File: config.mk
export PLATFORM = asap7
export DESIGN_NAME = lcd12864_rx
export DESIGN_NICKNAME = d
export VERILOG_FILES = /design/src/rtl/lcd12864_rx.sv
export SDC_FILE = /design/constraint.sdc
export NUM_CORES = 1
export LEC_CHECK = 0
export ABC_AREA = 0
export BUFFER_PORTS_ARGS = -buffer_cell BUFx2_ASAP7_75t_R
export CORE_MARGIN = 2
export CORE_UTILIZATION = 55
export CORNER = TC
export DETAILED_ROUTE_END_ITERATION = 8
export PLACE_DENSITY_LB_ADDON = 0.12
export SKIP_LAST_GASP = 1
export SYNTH_ARGS = -nofsm -noshare
export SYNTH_HDL_FRONTEND = slang
export SYNTH_SLANG_ARGS = --single-unit
File: constraint.sdc
# times in ps, capacitances in fF
create_clock -name clk -period 420 [get_ports clk]
set_clock_uncertainty 5 [all_clocks]
set_input_delay 42 -clock clk [delete_from_list [all_inputs] [get_ports clk]]
set_output_delay 42 -clock clk [all_outputs]
set_load 2 [all_outputs]
File: src/rtl/lcd12864_rx.sv
// LCD12864-style bus receiver: decodes host instruction/data transfers into a local 64-byte DDRAM
// with address counter, display/entry flags, timed Clear fill and busy-flag/data readback.
module lcd12864_rx #(
    parameter logic [7:0]  FILL_CHAR  = 8'h20,
    parameter int unsigned CLR_CYCLES = 64
) (
    input  logic       clk,
    input  logic       rst,
    input  logic       en,
    input  logic       rs,
    input  logic       rw,
    input  logic [7:0] dat,
    output logic [7:0] dat_out,
    output logic       dat_oe,
    input  logic [5:0] rd_addr,
    output logic [7:0] rd_data,
    output logic       disp_on,
    output logic       entry_inc,
    output logic       busy,
    output logic       cmd_stb,
    output logic       data_stb,
    output logic       unsup,
    output logic [7:0] drop_cnt
);

    typedef enum logic [1:0] {StIdle, StDecode, StClear} state_e;

    state_e      state_q, state_d;
    logic        en_s1_q, en_s2_q, en_s3_q;
    logic        rs_q, rs_d, rw_q, rw_d;
    logic [7:0]  dat_q, dat_d;
    logic [5:0]  ac_q, ac_d;
    logic        disp_on_q, disp_on_d, entry_inc_q, entry_inc_d, busy_q, busy_d;
    logic        cmd_stb_q, cmd_stb_d, data_stb_q, data_stb_d, unsup_q, unsup_d;
    logic [7:0]  drop_cnt_q, drop_cnt_d;
    logic [15:0] clr_cnt_q, clr_cnt_d;
    logic [1:0]  hold_q, hold_d;
    logic [7:0]  dat_out_q, dat_out_d;
    logic        dat_oe_q, dat_oe_d;
    logic [7:0]  rd_data_q;

    logic [7:0]  ddram [64];
    logic        mem_we;
    logic [5:0]  mem_waddr;
    logic [7:0]  mem_wdata;
    logic        en_fall;
    logic [5:0]  ac_step;

    always_comb begin
        state_d     = state_q;
        rs_d        = rs_q;
        rw_d        = rw_q;
        dat_d       = dat_q;
        ac_d        = ac_q;
        disp_on_d   = disp_on_q;
        entry_inc_d = entry_inc_q;
        busy_d      = busy_q;
        cmd_stb_d   = 1'b0;
        data_stb_d  = 1'b0;
        unsup_d     = 1'b0;
        drop_cnt_d  = drop_cnt_q;
        clr_cnt_d   = clr_cnt_q;
        mem_we      = 1'b0;
        mem_waddr   = ac_q;
        mem_wdata   = dat_q;

        // Falls in the first cycles after reset are suppressed by the holdoff counter.
        en_fall = en_s3_q & ~en_s2_q & (hold_q == 2'd0);
        hold_d  = (hold_q != 2'd0) ? hold_q - 2'd1 : 2'd0;
        ac_step = entry_inc_q ? ac_q + 6'd1 : ac_q - 6'd1;

        if (en_s2_q) begin
            rs_d  = rs;
            rw_d  = rw;
            dat_d = dat;
        end

        dat_oe_d  = en_s2_q & rw;
        dat_out_d = 8'h00;
        if (dat_oe_d) begin
            dat_out_d = rs ? ddram[ac_q] : {busy_q, 1'b0, ac_q};
        end

        unique case (state_q)
            StIdle: begin
                if (en_fall) begin
                    state_d = StDecode;
                end
            end
            StDecode: begin
                state_d = StIdle;
                if (!rw_q && rs_q) begin
                    mem_we     = 1'b1;
                    ac_d       = ac_step;
                    data_stb_d = 1'b1;
                end else if (!rw_q) begin
                    cmd_stb_d = 1'b1;
                    if (dat_q == 8'h01) begin
                        ac_d      = 6'd0;
                        busy_d    = 1'b1;
                        clr_cnt_d = 16'd0;
                        state_d   = StClear;
                    end else if (dat_q[7:1] == 7'b0000001) begin
                        ac_d = 6'd0;
                    end else if (dat_q[7:2] == 6'b000001) begin
                        entry_inc_d = dat_q[1];
                    end else if (dat_q[7:3] == 5'b00001) begin
                        disp_on_d = dat_q[2];
                    end else if (dat_q[7:4] == 4'b0011) begin
                        cmd_stb_d = 1'b1;
                    end else if (dat_q[7:5] == 3'b100) begin
                        // Row bits are swapped relative to the instruction encoding.
                        ac_d = {dat_q[3], dat_q[4], dat_q[2:0], 1'b0};
                    end else begin
                        cmd_stb_d = 1'b0;
                        unsup_d   = 1'b1;
                    end
                end else if (rs_q) begin
                    ac_d = ac_step;
                end
            end
            StClear: begin
                if (clr_cnt_q < 16'd64) begin
                    mem_we    = 1'b1;
                    mem_waddr = clr_cnt_q[5:0];
                    mem_wdata = FILL_CHAR;
                end
                clr_cnt_d = clr_cnt_q + 16'd1;
                if (clr_cnt_q == 16'(CLR_CYCLES - 1)) begin
                    busy_d  = 1'b0;
                    state_d = StIdle;
                end
                if (en_fall && !rw_q && drop_cnt_q != 8'hFF) begin
                    drop_cnt_d = drop_cnt_q + 8'd1;
                end
            end
            default: state_d = StIdle;
        endcase
    end

    always_ff @(posedge clk) begin
        if (rst) begin
            state_q     <= StIdle;
            en_s1_q     <= 1'b0;
            en_s2_q     <= 1'b0;
            en_s3_q     <= 1'b0;
            rs_q        <= 1'b0;
            rw_q        <= 1'b0;
            dat_q       <= 8'h00;
            ac_q        <= 6'd0;
            disp_on_q   <= 1'b0;
            entry_inc_q <= 1'b1;
            busy_q      <= 1'b0;
            cmd_stb_q   <= 1'b0;
            data_stb_q  <= 1'b0;
            unsup_q     <= 1'b0;
            drop_cnt_q  <= 8'h00;
            clr_cnt_q   <= 16'd0;
            hold_q      <= 2'd3;
            dat_out_q   <= 8'h00;
            dat_oe_q    <= 1'b0;
        end else begin
            state_q     <= state_d;
            en_s1_q     <= en;
            en_s2_q     <= en_s1_q;
            en_s3_q     <= en_s2_q;
            rs_q        <= rs_d;
            rw_q        <= rw_d;
            dat_q       <= dat_d;
            ac_q        <= ac_d;
            disp_on_q   <= disp_on_d;
            entry_inc_q <= entry_inc_d;
            busy_q      <= busy_d;
            cmd_stb_q   <= cmd_stb_d;
            data_stb_q  <= data_stb_d;
            unsup_q     <= unsup_d;
            drop_cnt_q  <= drop_cnt_d;
            clr_cnt_q   <= clr_cnt_d;
            hold_q      <= hold_d;
            dat_out_q   <= dat_out_d;
            dat_oe_q    <= dat_oe_d;
        end
    end

    // DDRAM survives reset; the local read port sees pre-write contents.
    always_ff @(posedge clk) begin
        if (mem_we) begin
            ddram[mem_waddr] <= mem_wdata;
        end
        rd_data_q <= ddram[rd_addr];
    end

    assign dat_out   = dat_out_q;
    assign dat_oe    = dat_oe_q;
    assign rd_data   = rd_data_q;
    assign disp_on   = disp_on_q;
    assign entry_inc = entry_inc_q;
    assign busy      = busy_q;
    assign cmd_stb   = cmd_stb_q;
    assign data_stb  = data_stb_q;
    assign unsup     = unsup_q;
    assign drop_cnt  = drop_cnt_q;

endmodule

File: asap7_excerpts/config.mk
# From asap7/config.mk (excerpt)
# The design's config.mk overrides what is set with ?=.
export DONT_USE_CELLS          = *x1p*_ASAP7* *xp*_ASAP7*
export DONT_USE_CELLS          += SDF* ICG*
export IO_PLACER_H             ?= M4
export IO_PLACER_V             ?= M5
export MIN_ROUTING_LAYER       ?= M2
export MIN_CLK_ROUTING_LAYER   ?= M4
export MAX_ROUTING_LAYER       ?= M7
File: asap7_excerpts/tech.lef
# From asap7/lef/asap7_tech_1x_201209.lef (excerpt)
LAYER M1
  TYPE ROUTING ;
  DIRECTION VERTICAL ;
  PITCH 0.036 ;
  WIDTH 0.018 ;
END M1
LAYER M2
  TYPE ROUTING ;
  DIRECTION HORIZONTAL ;
  WIDTH 0.018 ;
  PITCH 0.045 0.036 ;
END M2
LAYER M3
  TYPE ROUTING ;
  DIRECTION VERTICAL ;
  PITCH 0.036 ;
  WIDTH 0.018 ;
END M3
LAYER M4
  TYPE ROUTING ;
  DIRECTION HORIZONTAL ;
  PITCH 0.048 ;
  WIDTH 0.024 ;
END M4
LAYER M5
  TYPE ROUTING ;
  DIRECTION VERTICAL ;
  PITCH 0.048 ;
  WIDTH 0.024 ;
END M5
LAYER M6
  TYPE ROUTING ;
  DIRECTION HORIZONTAL ;
  PITCH 0.064 ;
  WIDTH 0.032 ;
END M6
LAYER M7
  TYPE ROUTING ;
  DIRECTION VERTICAL ;
  PITCH 0.064 ;
  WIDTH 0.032 ;
  TYPE ROUTING ;
  DIRECTION VERTICAL ;
END M7
# From asap7/lef/asap7sc7p5t_28_R_1x_220121a.lef (excerpt)
SITE asap7sc7p5t
  CLASS CORE ;
  SIZE 0.054 BY 0.270 ;
END asap7sc7p5t
File: asap7_excerpts/setRC.tcl
# From asap7/setRC.tcl (excerpt)
# Resistance in kohm and capacitance in fF, per um of wire. Final timing uses extracted values instead.
set_layer_rc -layer M2 -resistance 4.62311E-02 -capacitance 1.84542E-01
set_layer_rc -layer M3 -resistance 3.63251E-02 -capacitance 1.53955E-01
set_layer_rc -layer M4 -resistance 2.03083E-02 -capacitance 1.89434E-01
set_layer_rc -layer M5 -resistance 1.93005E-02 -capacitance 1.71593E-01
set_layer_rc -layer M6 -resistance 1.18619E-02 -capacitance 1.76146E-01
set_layer_rc -layer M7 -resistance 1.25311E-02 -capacitance 1.47030E-01
set_wire_rc -signal -resistance 3.23151E-02 -capacitance 1.73323E-01
set_wire_rc -clock -resistance 5.13971E-02 -capacitance 1.44549E-01
File: asap7_excerpts/cells.lib
/* Excerpt of the cell library that the flow read, with its values unchanged. Cells: for some kinds
   of gate, the type with the most total area after synthesis (run 1). It also covers part of the
   worst setup path after synthesis (run 1). Delay tables are given for some arcs of that path, cut
   to the rows and columns near its slews and loads. Where several tables fit an arc's edges, the
   slowest sets its delay; tables that set no delay on this path are left out. All files have the
   units and conditions of the first. Everything else is left out. */
/* asap7/lib/NLDM/asap7sc7p5t_AO_RVT_TT_nldm_211120.lib.gz */
library (asap7sc7p5t_AO_RVT_TT_nldm_211120) {
  delay_model : table_lookup;
  capacitive_load_unit (1,ff);
  leakage_power_unit : "1pW";
  time_unit : "1ps";
  voltage_unit : "1V";
  nom_temperature : 25;
  nom_voltage : 0.7;
  operating_conditions (PVT_0P7V_25C) {
    process : 1;
    temperature : 25;
    voltage : 0.7;
  }
  cell (AO21x1_ASAP7_75t_R) {
    area : 0.08748;
    leakage_power () {
      value : 121.333;
    }
    pin (Y) {
      direction : output;
      function : "(A1 * A2) + (B)";
    }
    pin (A1) {
      direction : input;
      capacitance : 0.556025;
      rise_capacitance : 0.556025;
      fall_capacitance : 0.547479;
    }
    pin (A2) {
      direction : input;
      capacitance : 0.57002;
      rise_capacitance : 0.57002;
      fall_capacitance : 0.56961;
    }
    pin (B) {
      direction : input;
      capacitance : 0.570737;
      rise_capacitance : 0.56451;
      fall_capacitance : 0.570737;
    }
  }
}
/* asap7/lib/NLDM/asap7sc7p5t_INVBUF_RVT_TT_nldm_220122.lib.gz */
library (asap7sc7p5t_INVBUF_RVT_TT_nldm_211120) {
  lu_table_template (delay_template_7x7_x1) {
    variable_1 : input_net_transition;
    variable_2 : total_output_net_capacitance;
  }
  cell (BUFx12f_ASAP7_75t_R) {
    area : 0.26244;
    pin (Y) {
      direction : output;
      function : "A";
      timing () {
        related_pin : "A";
        timing_sense : positive_unate;
        timing_type : combinational;
        cell_rise (delay_template_7x7_x1) {
          index_1 ("40, 80");
          index_2 ("11.52, 23.04, 46.08");
          values ( \
            "27.7024, 32.2982, 40.6709", \
            "34.5034, 39.1339, 47.5545" \
          );
        }
      }
    }
    pin (A) {
      direction : input;
      capacitance : 2.34288;
      rise_capacitance : 2.34288;
      fall_capacitance : 2.34141;
    }
  }
  cell (BUFx2_ASAP7_75t_R) {
    area : 0.0729;
    leakage_power () {
      value : 136.426;
    }
    pin (Y) {
      direction : output;
      function : "A";
    }
    pin (A) {
      direction : input;
      capacitance : 0.534279;
      rise_capacitance : 0.534279;
      fall_capacitance : 0.53423;
    }
  }
  cell (BUFx3_ASAP7_75t_R) {
    area : 0.08748;
    pin (Y) {
      direction : output;
      function : "A";
      timing () {
        related_pin : "A";
        timing_sense : positive_unate;
        timing_type : combinational;
        cell_rise (delay_template_7x7_x1) {
          index_1 ("10, 20, 40, 80, 160");
          index_2 ("2.88, 5.76, 11.52, 23.04");
          values ( \
            "19.5031, 23.7218, 31.6066, 46.9681", \
            "22.7706, 26.961, 34.7612, 50.1283", \
            "28.069, 32.3295, 40.228, 55.5787", \
            "35.2581, 39.5581, 47.4627, 62.842", \
            "44.8229, 49.3642, 57.2867, 72.6131" \
          );
        }
      }
    }
    pin (A) {
      direction : input;
      capacitance : 0.62959;
      rise_capacitance : 0.62959;
      fall_capacitance : 0.629566;
    }
  }
}
/* asap7/lib/NLDM/asap7sc7p5t_OA_RVT_TT_nldm_211120.lib.gz */
library (asap7sc7p5t_OA_RVT_TT_nldm_211120) {
  lu_table_template (delay_template_7x7_x1) {
    variable_1 : input_net_transition;
    variable_2 : total_output_net_capacitance;
  }
  cell (OA211x2_ASAP7_75t_R) {
    area : 0.11664;
    leakage_power () {
      value : 158.446;
    }
    pin (Y) {
      direction : output;
      function : "(A1 * B * C) + (A2 * B * C)";
    }
    pin (A1) {
      direction : input;
      capacitance : 0.488092;
      rise_capacitance : 0.483123;
      fall_capacitance : 0.488092;
    }
    pin (A2) {
      direction : input;
      capacitance : 0.516908;
      rise_capacitance : 0.516651;
      fall_capacitance : 0.516908;
    }
    pin (B) {
      direction : input;
      capacitance : 0.393812;
      rise_capacitance : 0.393812;
      fall_capacitance : 0.387549;
    }
    pin (C) {
      direction : input;
      capacitance : 0.404454;
      rise_capacitance : 0.404454;
      fall_capacitance : 0.395856;
    }
  }
  cell (OAI21x1_ASAP7_75t_R) {
    area : 0.11664;
    pin (Y) {
      direction : output;
      function : "(!A1 * !A2) + (!B)";
      timing () {
        related_pin : "B";
        timing_sense : negative_unate;
        timing_type : combinational;
        when : "(!A1 * A2)";
        cell_rise (delay_template_7x7_x1) {
          index_1 ("5, 10, 20");
          index_2 ("0.72, 1.44");
          values ( \
            "5.88369, 7.38164", \
            "7.60253, 9.22537", \
            "10.0604, 12.2765" \
          );
        }
      }
    }
    pin (A1) {
      direction : input;
      capacitance : 1.1124;
      rise_capacitance : 1.1124;
      fall_capacitance : 1.09705;
    }
    pin (A2) {
      direction : input;
      capacitance : 0.952497;
      rise_capacitance : 0.952497;
      fall_capacitance : 0.952422;
    }
    pin (B) {
      direction : input;
      capacitance : 1.25069;
      rise_capacitance : 1.24855;
      fall_capacitance : 1.25069;
    }
  }
}
/* asap7/lib/NLDM/asap7sc7p5t_SEQ_RVT_TT_nldm_220123.lib */
library (asap7sc7p5t_SEQ_RVT_TT_nldm_220123) {
  lu_table_template (delay_template_7x7) {
    variable_1 : input_net_transition;
    variable_2 : total_output_net_capacitance;
  }
  cell (DFFHQNx1_ASAP7_75t_R) {
    area : 0.2916;
    leakage_power () {
      value : 229.737;
    }
    pin (QN) {
      direction : output;
      function : "IQN";
      timing () {
        related_pin : "CLK";
        timing_sense : non_unate;
        timing_type : rising_edge;
        cell_rise (delay_template_7x7) {
          index_1 ("5, 10, 20");
          index_2 ("2.88, 5.76, 11.52");
          values ( \
            "59.6949, 73.0025, 96.6372", \
            "61.4278, 74.7336, 98.3684", \
            "64.6866, 77.9935, 101.628" \
          );
        }
      }
    }
    pin (CLK) {
      direction : input;
      capacitance : 0.474736;
      rise_capacitance : 0.474467;
      fall_capacitance : 0.474736;
    }
    pin (D) {
      direction : input;
      capacitance : 0.558822;
      rise_capacitance : 0.558822;
      fall_capacitance : 0.555706;
    }
    ff (IQN,IQNN) {
      clocked_on : "CLK";
      next_state : "!D";
    }
  }
}
/* asap7/lib/NLDM/asap7sc7p5t_SIMPLE_RVT_TT_nldm_211120.lib.gz */
library (asap7sc7p5t_SIMPLE_RVT_TT_nldm_211120) {
  lu_table_template (delay_template_7x7_x1) {
    variable_1 : input_net_transition;
    variable_2 : total_output_net_capacitance;
  }
  cell (AND4x1_ASAP7_75t_R) {
    area : 0.10206;
    pin (Y) {
      direction : output;
      function : "(A * B * C * D)";
      timing () {
        related_pin : "A";
        timing_sense : positive_unate;
        timing_type : combinational;
        cell_rise (delay_template_7x7_x1) {
          index_1 ("20, 40, 80");
          index_2 ("0.72, 1.44, 2.88");
          values ( \
            "30.1695, 34.3027, 41.2806", \
            "35.3455, 39.5415, 46.5247", \
            "42.5399, 46.7576, 53.8977" \
          );
        }
      }
      timing () {
        related_pin : "C";
        timing_sense : positive_unate;
        timing_type : combinational;
        cell_rise (delay_template_7x7_x1) {
          index_1 ("20, 40, 80");
          index_2 ("0.72, 1.44");
          values ( \
            "31.9729, 36.1195", \
            "35.315, 39.5005", \
            "40.4174, 44.717" \
          );
        }
      }
    }
    pin (A) {
      direction : input;
      capacitance : 0.59462;
      rise_capacitance : 0.593463;
      fall_capacitance : 0.59462;
    }
    pin (B) {
      direction : input;
      capacitance : 0.552521;
      rise_capacitance : 0.552521;
      fall_capacitance : 0.541169;
    }
    pin (C) {
      direction : input;
      capacitance : 0.549304;
      rise_capacitance : 0.549304;
      fall_capacitance : 0.53609;
    }
    pin (D) {
      direction : input;
      capacitance : 0.567779;
      rise_capacitance : 0.567779;
      fall_capacitance : 0.554802;
    }
  }
  cell (NAND2x1_ASAP7_75t_R) {
    area : 0.08748;
    leakage_power () {
      value : 91.2355;
    }
    pin (Y) {
      direction : output;
      function : "(!A) + (!B)";
    }
    pin (A) {
      direction : input;
      capacitance : 0.990183;
      rise_capacitance : 0.990183;
      fall_capacitance : 0.953971;
    }
    pin (B) {
      direction : input;
      capacitance : 0.990331;
      rise_capacitance : 0.988843;
      fall_capacitance : 0.990331;
    }
  }
  cell (NAND2x2_ASAP7_75t_R) {
    area : 0.1458;
    pin (Y) {
      direction : output;
      function : "(!A) + (!B)";
      timing () {
        related_pin : "B";
        timing_sense : negative_unate;
        timing_type : combinational;
        cell_fall (delay_template_7x7_x1) {
          index_1 ("5, 10, 20");
          index_2 ("2.88, 5.76");
          values ( \
            "8.81824, 12.998", \
            "10.4692, 14.6821", \
            "13.2746, 17.8812" \
          );
        }
      }
    }
    pin (A) {
      direction : input;
      capacitance : 1.92205;
      rise_capacitance : 1.92205;
      fall_capacitance : 1.84754;
    }
    pin (B) {
      direction : input;
      capacitance : 2.03952;
      rise_capacitance : 2.03814;
      fall_capacitance : 2.03952;
    }
  }
}
# [Cells and area after synthesis (run 1), for the excerpt's cell types]
[synth_cells_by_type] cell_type="DFFHQNx1" n=588 total_area_um2=171.461
[synth_cells_by_type] cell_type="NAND2x1" n=705 total_area_um2=61.673
[synth_cells_by_type] cell_type="OA211x2" n=492 total_area_um2=57.387
[synth_cells_by_type] cell_type="AO21x1" n=403 total_area_um2=35.254
[synth_cells_by_type] cell_type="BUFx2" n=307 total_area_um2=22.380
[synth_cells_by_type] cell_type="BUFx3" n=58 total_area_um2=5.074
[synth_cells_by_type] cell_type="OAI21x1" n=23 total_area_um2=2.683
[synth_cells_by_type] cell_type="AND4x1" n=25 total_area_um2=2.552
[synth_cells_by_type] cell_type="NAND2x2" n=6 total_area_um2=0.875
[synth_cells_by_type] cell_type="BUFx12f" n=1 total_area_um2=0.262
[synth_cells_by_type] cell_type="other types (27)" n=1679 total_area_um2=139.210
[synth_cells_by_type] cell_type="all cells" n=4287 total_area_um2=498.811

# [Worst setup path after synthesis (run 1), arc by arc]
# Ideal clock, no wire load.
[synth_path_start] path_kind="reg2reg" launch_clk_at_ps=0.0
[synth_path_arcs] cell_type="DFFHQNx1" arc="CLK to QN" edges="rise to rise" in_slew_ps=0.0 load_fF=4.29 arc_delay_ps=64.5 t_out_ps=64.5
[synth_path_arcs] cell_type="AND4x1" arc="C to Y" edges="rise to rise" in_slew_ps=48.7 load_fF=0.93 arc_delay_ps=37.7 t_out_ps=102.2
[synth_path_arcs] cell_type="AND5x2" arc="E to Y" edges="rise to rise" in_slew_ps=17.2 load_fF=7.52 arc_delay_ps=56.2 t_out_ps=158.4
[synth_path_arcs] cell_type="BUFx12f" arc="A to Y" edges="rise to rise" in_slew_ps=42.7 load_fF=12.25 arc_delay_ps=28.5 t_out_ps=186.8
[synth_path_arcs] cell_type="NAND2x2" arc="B to Y" edges="rise to fall" in_slew_ps=15.5 load_fF=3.02 arc_delay_ps=12.2 t_out_ps=199.0
[synth_path_arcs] cell_type="NAND2x1" arc="B to Y" edges="fall to rise" in_slew_ps=18.0 load_fF=4.24 arc_delay_ps=27.4 t_out_ps=226.4
[synth_path_arcs] cell_type="BUFx3" arc="A to Y" edges="rise to rise" in_slew_ps=44.4 load_fF=5.94 arc_delay_ps=33.4 t_out_ps=259.8
[synth_path_arcs] cell_type="AND4x1" arc="A to Y" edges="rise to rise" in_slew_ps=22.3 load_fF=0.63 arc_delay_ps=30.2 t_out_ps=290.0
[synth_path_arcs] cell_type="BUFx3" arc="A to Y" edges="rise to rise" in_slew_ps=14.1 load_fF=6.56 arc_delay_ps=26.1 t_out_ps=316.2
[synth_path_arcs] cell_type="BUFx3" arc="A to Y" edges="rise to rise" in_slew_ps=23.3 load_fF=8.86 arc_delay_ps=32.1 t_out_ps=348.2
[synth_path_arcs] cell_type="NAND2x1" arc="B to Y" edges="rise to fall" in_slew_ps=30.1 load_fF=1.25 arc_delay_ps=14.1 t_out_ps=362.4
[synth_path_arcs] cell_type="OAI21x1" arc="B to Y" edges="fall to rise" in_slew_ps=16.3 load_fF=0.56 arc_delay_ps=8.7 t_out_ps=371.1
[synth_path_end] t_arrival_ps=371.1 required_ps=393.4 slack_ps=22.3

==> impl_metrics.json, run 1 <==
{
  "outcome": "finished, violations left",
  "violations": "setup timing",
  "drive_above_1_share_pct": 33.3,
  "post_cts.repair.setup_buffers": 0,
  "clk_pin_slew_ps": 21,
  "drc": 0,
  "clk_latency_ps": 97,
  "place_congestion": 0.618,
  "cp.required_ps": 496,
  "dp_slack_ps": 20.5,
  "fillerInstances": 4958,
  "yosysWarnings": 1,
  "cp-start-kind": "flop",
  "cts_tree": "done",
  "timing.critical_path.buf_inv": 3,
  "cts.sinks": 588,
  "fp.dieH_um": 34.1,
  "crit_family": "compound AO/OA/AOI/OAI gates",
  "htree_num_levels": 2,
  "rows": 110,
  "die_w_um": 34.1,
  "p_per_area_nw_per_um2": 6400,
  "period_minus_slack_ps": 423,
  "vias": 38800,
  "fin_crit_sh_pct": 101,
  "hp-class": "primary input to flop",
  "ir_worst_vdd_mv": 3.09,
  "synth_seq_cells": 588,
  "p_leak_nw": 570,
  "final_common_cell": "NAND2x1",
  "final_cell_mix": "705 x NAND2x1, 585 x DFFHQNx1, 492 x OA211x2, 449 x INVx1, 403 x AO21x1",
  "initial_core_util_pct": 55.9,
  "clockRootBuffer": "BUFx8",
  "cp.arrival_ps": 499,
  "wl_m2_um": 5040,
  "fmax_ghz": 2.37,
  "port_buffers": 49,
  "grtUsageTotal_pct": 14.0,
  "endpoint_kind": "flop",
  "drtIter0Drc": 1036,
  "finalMaxSlewViolations": 0,
  "area_delta_synth_final_pct": 4.11,
  "grt_pass1_vias": 32500,
  "cap_viol_max_count": 0,
  "die_area_um2": 1160,
  "placedCellCount": 4414,
  "ys_types": 37,
  "slowest_stage": "DFFHQNx3",
  "wl_m3_um": 6820,
  "grt-ovfl-total": 0,
  "ant_nets": 0,
  "dpl_cell_area_um2": 501,
  "syn_inst": 4287,
  "worstPathCellList": "BUFx6f, INVx3, BUFx3, OA211x2, OR3x1, AND3x1, AO21x1, OA21x2, AO22x1",
  "finalSetupViolCount": 1,
  "synth_fp_nets": 4307,
  "ioPinCount": 50,
  "rsz0062_at_grt": "false",
  "grt_max_degree": 67,
  "critPathKind": "flop to flop",
  "viasPerCell": 8.59,
  "route.m4.wl_um": 1950,
  "tightest_slew_ps": 213,
  "hold_buffers": 34,
  "dp_hpwl_um": 9630,
  "ys_seq_area_share_pct": 34.4,
  "dr.pass1.iters": 4,
  "cts_max_path_buffers": 3,
  "slowest_delay_ps": 68,
  "num_antenna_cells": 0,
  "core_um2": 892,
  "drt-total-wl_um": 14100,
  "synthArstFlopShare_pct": 0,
  "synth_area_um2": 499,
  "maxUsedRoutingLayer": "M5",
  "fin_area_um2": 519,
  "final_nets": 4230,
  "wl_per_cell_um": 3.12,
  "final.setup.tns_ps": -2.83,
  "cts_resized": 0,
  "finalHoldViolations": 0,
  "relSlewSlack_pct": 33.4,
  "fin_ws_ps": -2.83,
  "cts_buffers": 36,
  "grt_pass1_wl_um": 20100,
  "finalNonFillerCells": 4512,
  "syn_area_per_cell_um2": 0.116,
  "synth_top_flop_cell": "DFFHQNx1",
  "path_max_fanout": 14
}
## layout make-up
class | instances | area [um2] | share of cell area (%)
Clock buffer | 59 | 15.3 | 2.95
Multi-Input combinational cell | 2856 | 277 | 53.3
Timing Repair Buffer | 275 | 27.6 | 5.31
Clock inverter | 5 | 0.365 | 0.0702
Inverter | 453 | 19.9 | 3.83
Sequential cell | 588 | 172 | 33.0
Tap cell | 276 | 8.05 | 1.55
## worst min-delay path: cells and delay by family
| kind | cells | cell delay (ps) |
|---|---|---|
| AO/OA/AOI/OAI | 1 | 18 |
| buffers and inverters | 2 | 65 |
## registers in the layout (all words and copies together) (netlist names), 2 cells and up, named ones only
register   count
ac_q           6
clr_cnt_q     16
dat_out        8
dat_q          8
ddram        512
drop_cnt       8
hold_q         2
rd_data        8
state_q        2
## metrics by stage
step	util (%)	hold WS, ps	total power, W
5_1_grt	58.2	5.80	0.00337
4_1_cts	58.2	0.860	0.00332
3_3_place_gp	56.2	44.3	0.00198
2_1_floorplan	-	34.0	0.00193
6_report	58.2	8.64	0.00332
3_5_place_dp	56.2	45.0	0.00198
## report_power, final
group          switching, W  internal, W
sequential       0.00000459      0.00167
combinational      0.000155     0.000112
clock              0.000620     0.000766
total              0.000779      0.00254
## cell usage after synthesis, types with 67 or more instances
| master | instances | share of area, % |
|---|---|---|
| OA21x2 | 272 | 5.6 |
| DFFHQNx1 | 588 | 34 |
| BUFx2 | 307 | 4.5 |
| AOI21x1 | 67 | 1.6 |
| OA211x2 | 492 | 12 |
| NOR2x1 | 193 | 3.4 |
| AND2x2 | 237 | 4.2 |
| OR3x1 | 157 | 2.8 |
| INVx1 | 453 | 4.0 |
| NAND2x1 | 705 | 12 |
| AO21x1 | 403 | 7.1 |
| AND3x1 | 107 | 1.9 |
## worst paths after layout
kind            from           to  slack [ps]  cells past startpoint
max             flop   dat_out[6]          -3                      9
min              rst  drop_cnt[7]           9                      3
max reg2reg     flop   dat_out[6]          -3                      9
min reg2reg  en_s1_q      en_s2_q          44                      1
## routing by layer
metal,vias up,track usage (%)
M7,-,0
M6,0,0
M5,0,1.73
M4,185,3.62
M3,2953,28.9
M2,21400,33.4
M1,14300,-
## cell families (layout without fill, tap and decap cells)
logic type	after synthesis	after routing	synth area share [%]
adders and majority gates	1	1	0.0409
buffers and inverters	843	792	10.2
DFF	588	588	34.4
and+or+nand+nor	1552	1552	27.8
AOI/OAI and AO/OA	1298	1298	27.5
xor gates and xnor gates	5	5	0.161
Note: power is estimated with default switching activity, not from simulation.
==> inputs of run 2 (changes only) <==
Settings changed: SETUP_SLACK_MARGIN from default to 50.0, SKIP_CTS_REPAIR_TIMING from default to 1.
==> run 2 against run 1 <==
  * The run now ends clean
  * First-iteration DRC count is 16% higher
  * Routed wire length up 2.0%
  * Critical path depth decreased by 2
  * Critical endpoint is now dat_out[0]
==> impl_metrics.json, run 2 (synthesis results as in run 1) <==
{
  "outcome": "finished, final reports clean",
  "grt_max_degree": 70,
  "final-seq-area_um2": 172,
  "dr.pass1.iters": 6,
  "finalNonFillerCells": 4520,
  "htree_num_levels": 2,
  "switchingPower_w": 0.000786,
  "grtUsageTotal_pct": 14.0,
  "cts_tree": "done",
  "final.setup.tns_ps": 0,
  "p_leak_nw": 587,
  "cts_buffers": 35,
  "finalSetupViolCount": 0,
  "placedCellCount": 4391,
  "power_frac_clock_pct": 41.8,
  "port_buffers": 49,
  "fin_area_um2": 527,
  "die_w_um": 34.1,
  "multi_input_area_um2": 283,
  "clockRootBuffer": "BUFx8",
  "fin_util_pct": 59.1,
  "rows": 110,
  "wl_m3_um": 6610,
  "drtIter0Drc": 1198,
  "wl_per_cell_um": 3.17,
  "fmax_ghz": 2.44,
  "period_minus_slack_ps": 409,
  "viasPerCell": 8.67,
  "wl_m2_um": 5160,
  "initial_core_util_pct": 55.9,
  "cp.arrival_ps": 492,
  "place_congestion": 0.640,
  "cp-start-kind": "flop",
  "grt_pass1_vias": 31600,
  "final_cell_mix": "650 x NAND2x1, 585 x DFFHQNx1, 495 x OA211x2, 449 x INVx1, 401 x AO21x1",
  "finalHoldViolations": 0,
  "path_max_fanout": 60,
  "drc": 0,
  "relSlewSlack_pct": 32.1,
  "grt-ovfl-total": 0,
  "ant_nets": 0,
  "finalMaxSlewViolations": 0,
  "die_area_um2": 1160,
  "largest_register": "ddram",
  "num_antenna_cells": 0,
  "reg_top3": "ddram x512, clr_cnt_q x16",
  "rsz0062_at_grt": "true",
  "vias": 39200,
  "cts_max_path_buffers": 3,
  "fillerInstances": 4953,
  "drive_above_1_share_pct": 35.5,
  "p_per_area_nw_per_um2": 6310,
  "cap_viol_max_count": 0,
  "largest_register_ffs": 512,
  "critPathKind": "flop to flop",
  "area_delta_synth_final_pct": 5.71,
  "route.m4.wl_um": 2220,
  "dpl_cell_area_um2": 501,
  "ir_worst_vdd_mv": 3.73,
  "grt_pass1_wl_um": 19900,
  "endpoint_kind": "flop",
  "fin_ws_ps": 10.7,
  "fp.dieH_um": 34.1,
  "tightest_slew_ps": 217,
  "switching_share_pct": 23.6,
  "p_int_w": 0.00254,
  "hp-class": "primary input to flop",
  "drt-total-wl_um": 14300,
  "cts.sinks": 588,
  "final_common_cell": "NAND2x1",
  "cp.required_ps": 503,
  "clk_latency_ps": 100,
  "p_seq_share_pct": 50.2,
  "ioPinCount": 50,
  "dp_slack_ps": 3.15,
  "clk_pin_slew_ps": 18,
  "final_nets": 4239,
  "fin_crit_sh_pct": 97.4,
  "pwr-share-comb_pct": 8.0,
  "core_um2": 892,
  "dp_hpwl_um": 9470
}
## run 2: per-stage QoR
stage          power (W)  hold slack, ps
2_1_floorplan    0.00193            34.0
3_3_place_gp     0.00198            44.7
3_5_place_dp     0.00198            44.7
4_1_cts          0.00332           -46.7
5_1_grt          0.00337           0.758
6_report         0.00333            4.79
## run 2: final cells by class
class | count | share of cell area, %
Timing Repair Buffer | 278 | 5.55
Tap cell | 276 | 1.53
Multi-Input combinational cell | 2863 | 53.6
Clock inverter | 7 | 0.116
Inverter | 453 | 3.77
Sequential cell | 588 | 32.5
Clock buffer | 55 | 2.86
## run 2: power groups by stage
stage | clock network (W) | logic [W] | registers, W
floorplan | 0 | 0.000205 | 0.00172
global placement | 0 | 0.000256 | 0.00173
detailed placement | 0 | 0.000256 | 0.00173
CTS | 0.00139 | 0.000257 | 0.00167
global route | 0.00143 | 0.000273 | 0.00167
finish | 0.00139 | 0.000266 | 0.00167
## run 2: path summary, 6_finish.rpt
path,endpoint,startpoint,slack [ps],cells past startpoint
worst max register to register,dat_out[0],flop,11,7
worst min-delay path,dat_q[0],dat[0],5,4
worst min register to register,en_s2_q,en_s1_q,44,1
worst max-delay path,dat_out[0],flop,11,7
## run 2: critical path: stages, from the launching register on
cell and delay [ps]:
DFFHQNx3 94, BUFx12f 37, OA211x2 58, OA21x2 25
OR4x1 45, AO33x2 49, OA21x2 27, OA21x2 24
## run 2: metal layers
metal	share of wire [%]	global-route usage, %	vias up
M6	0.063	0	2
M3	46	27.4	3175
M7	0.028	0	-
M2	36	34.1	21400
M1	-	-	14300
M4	15	4.65	281
M5	2.4	1.97	18
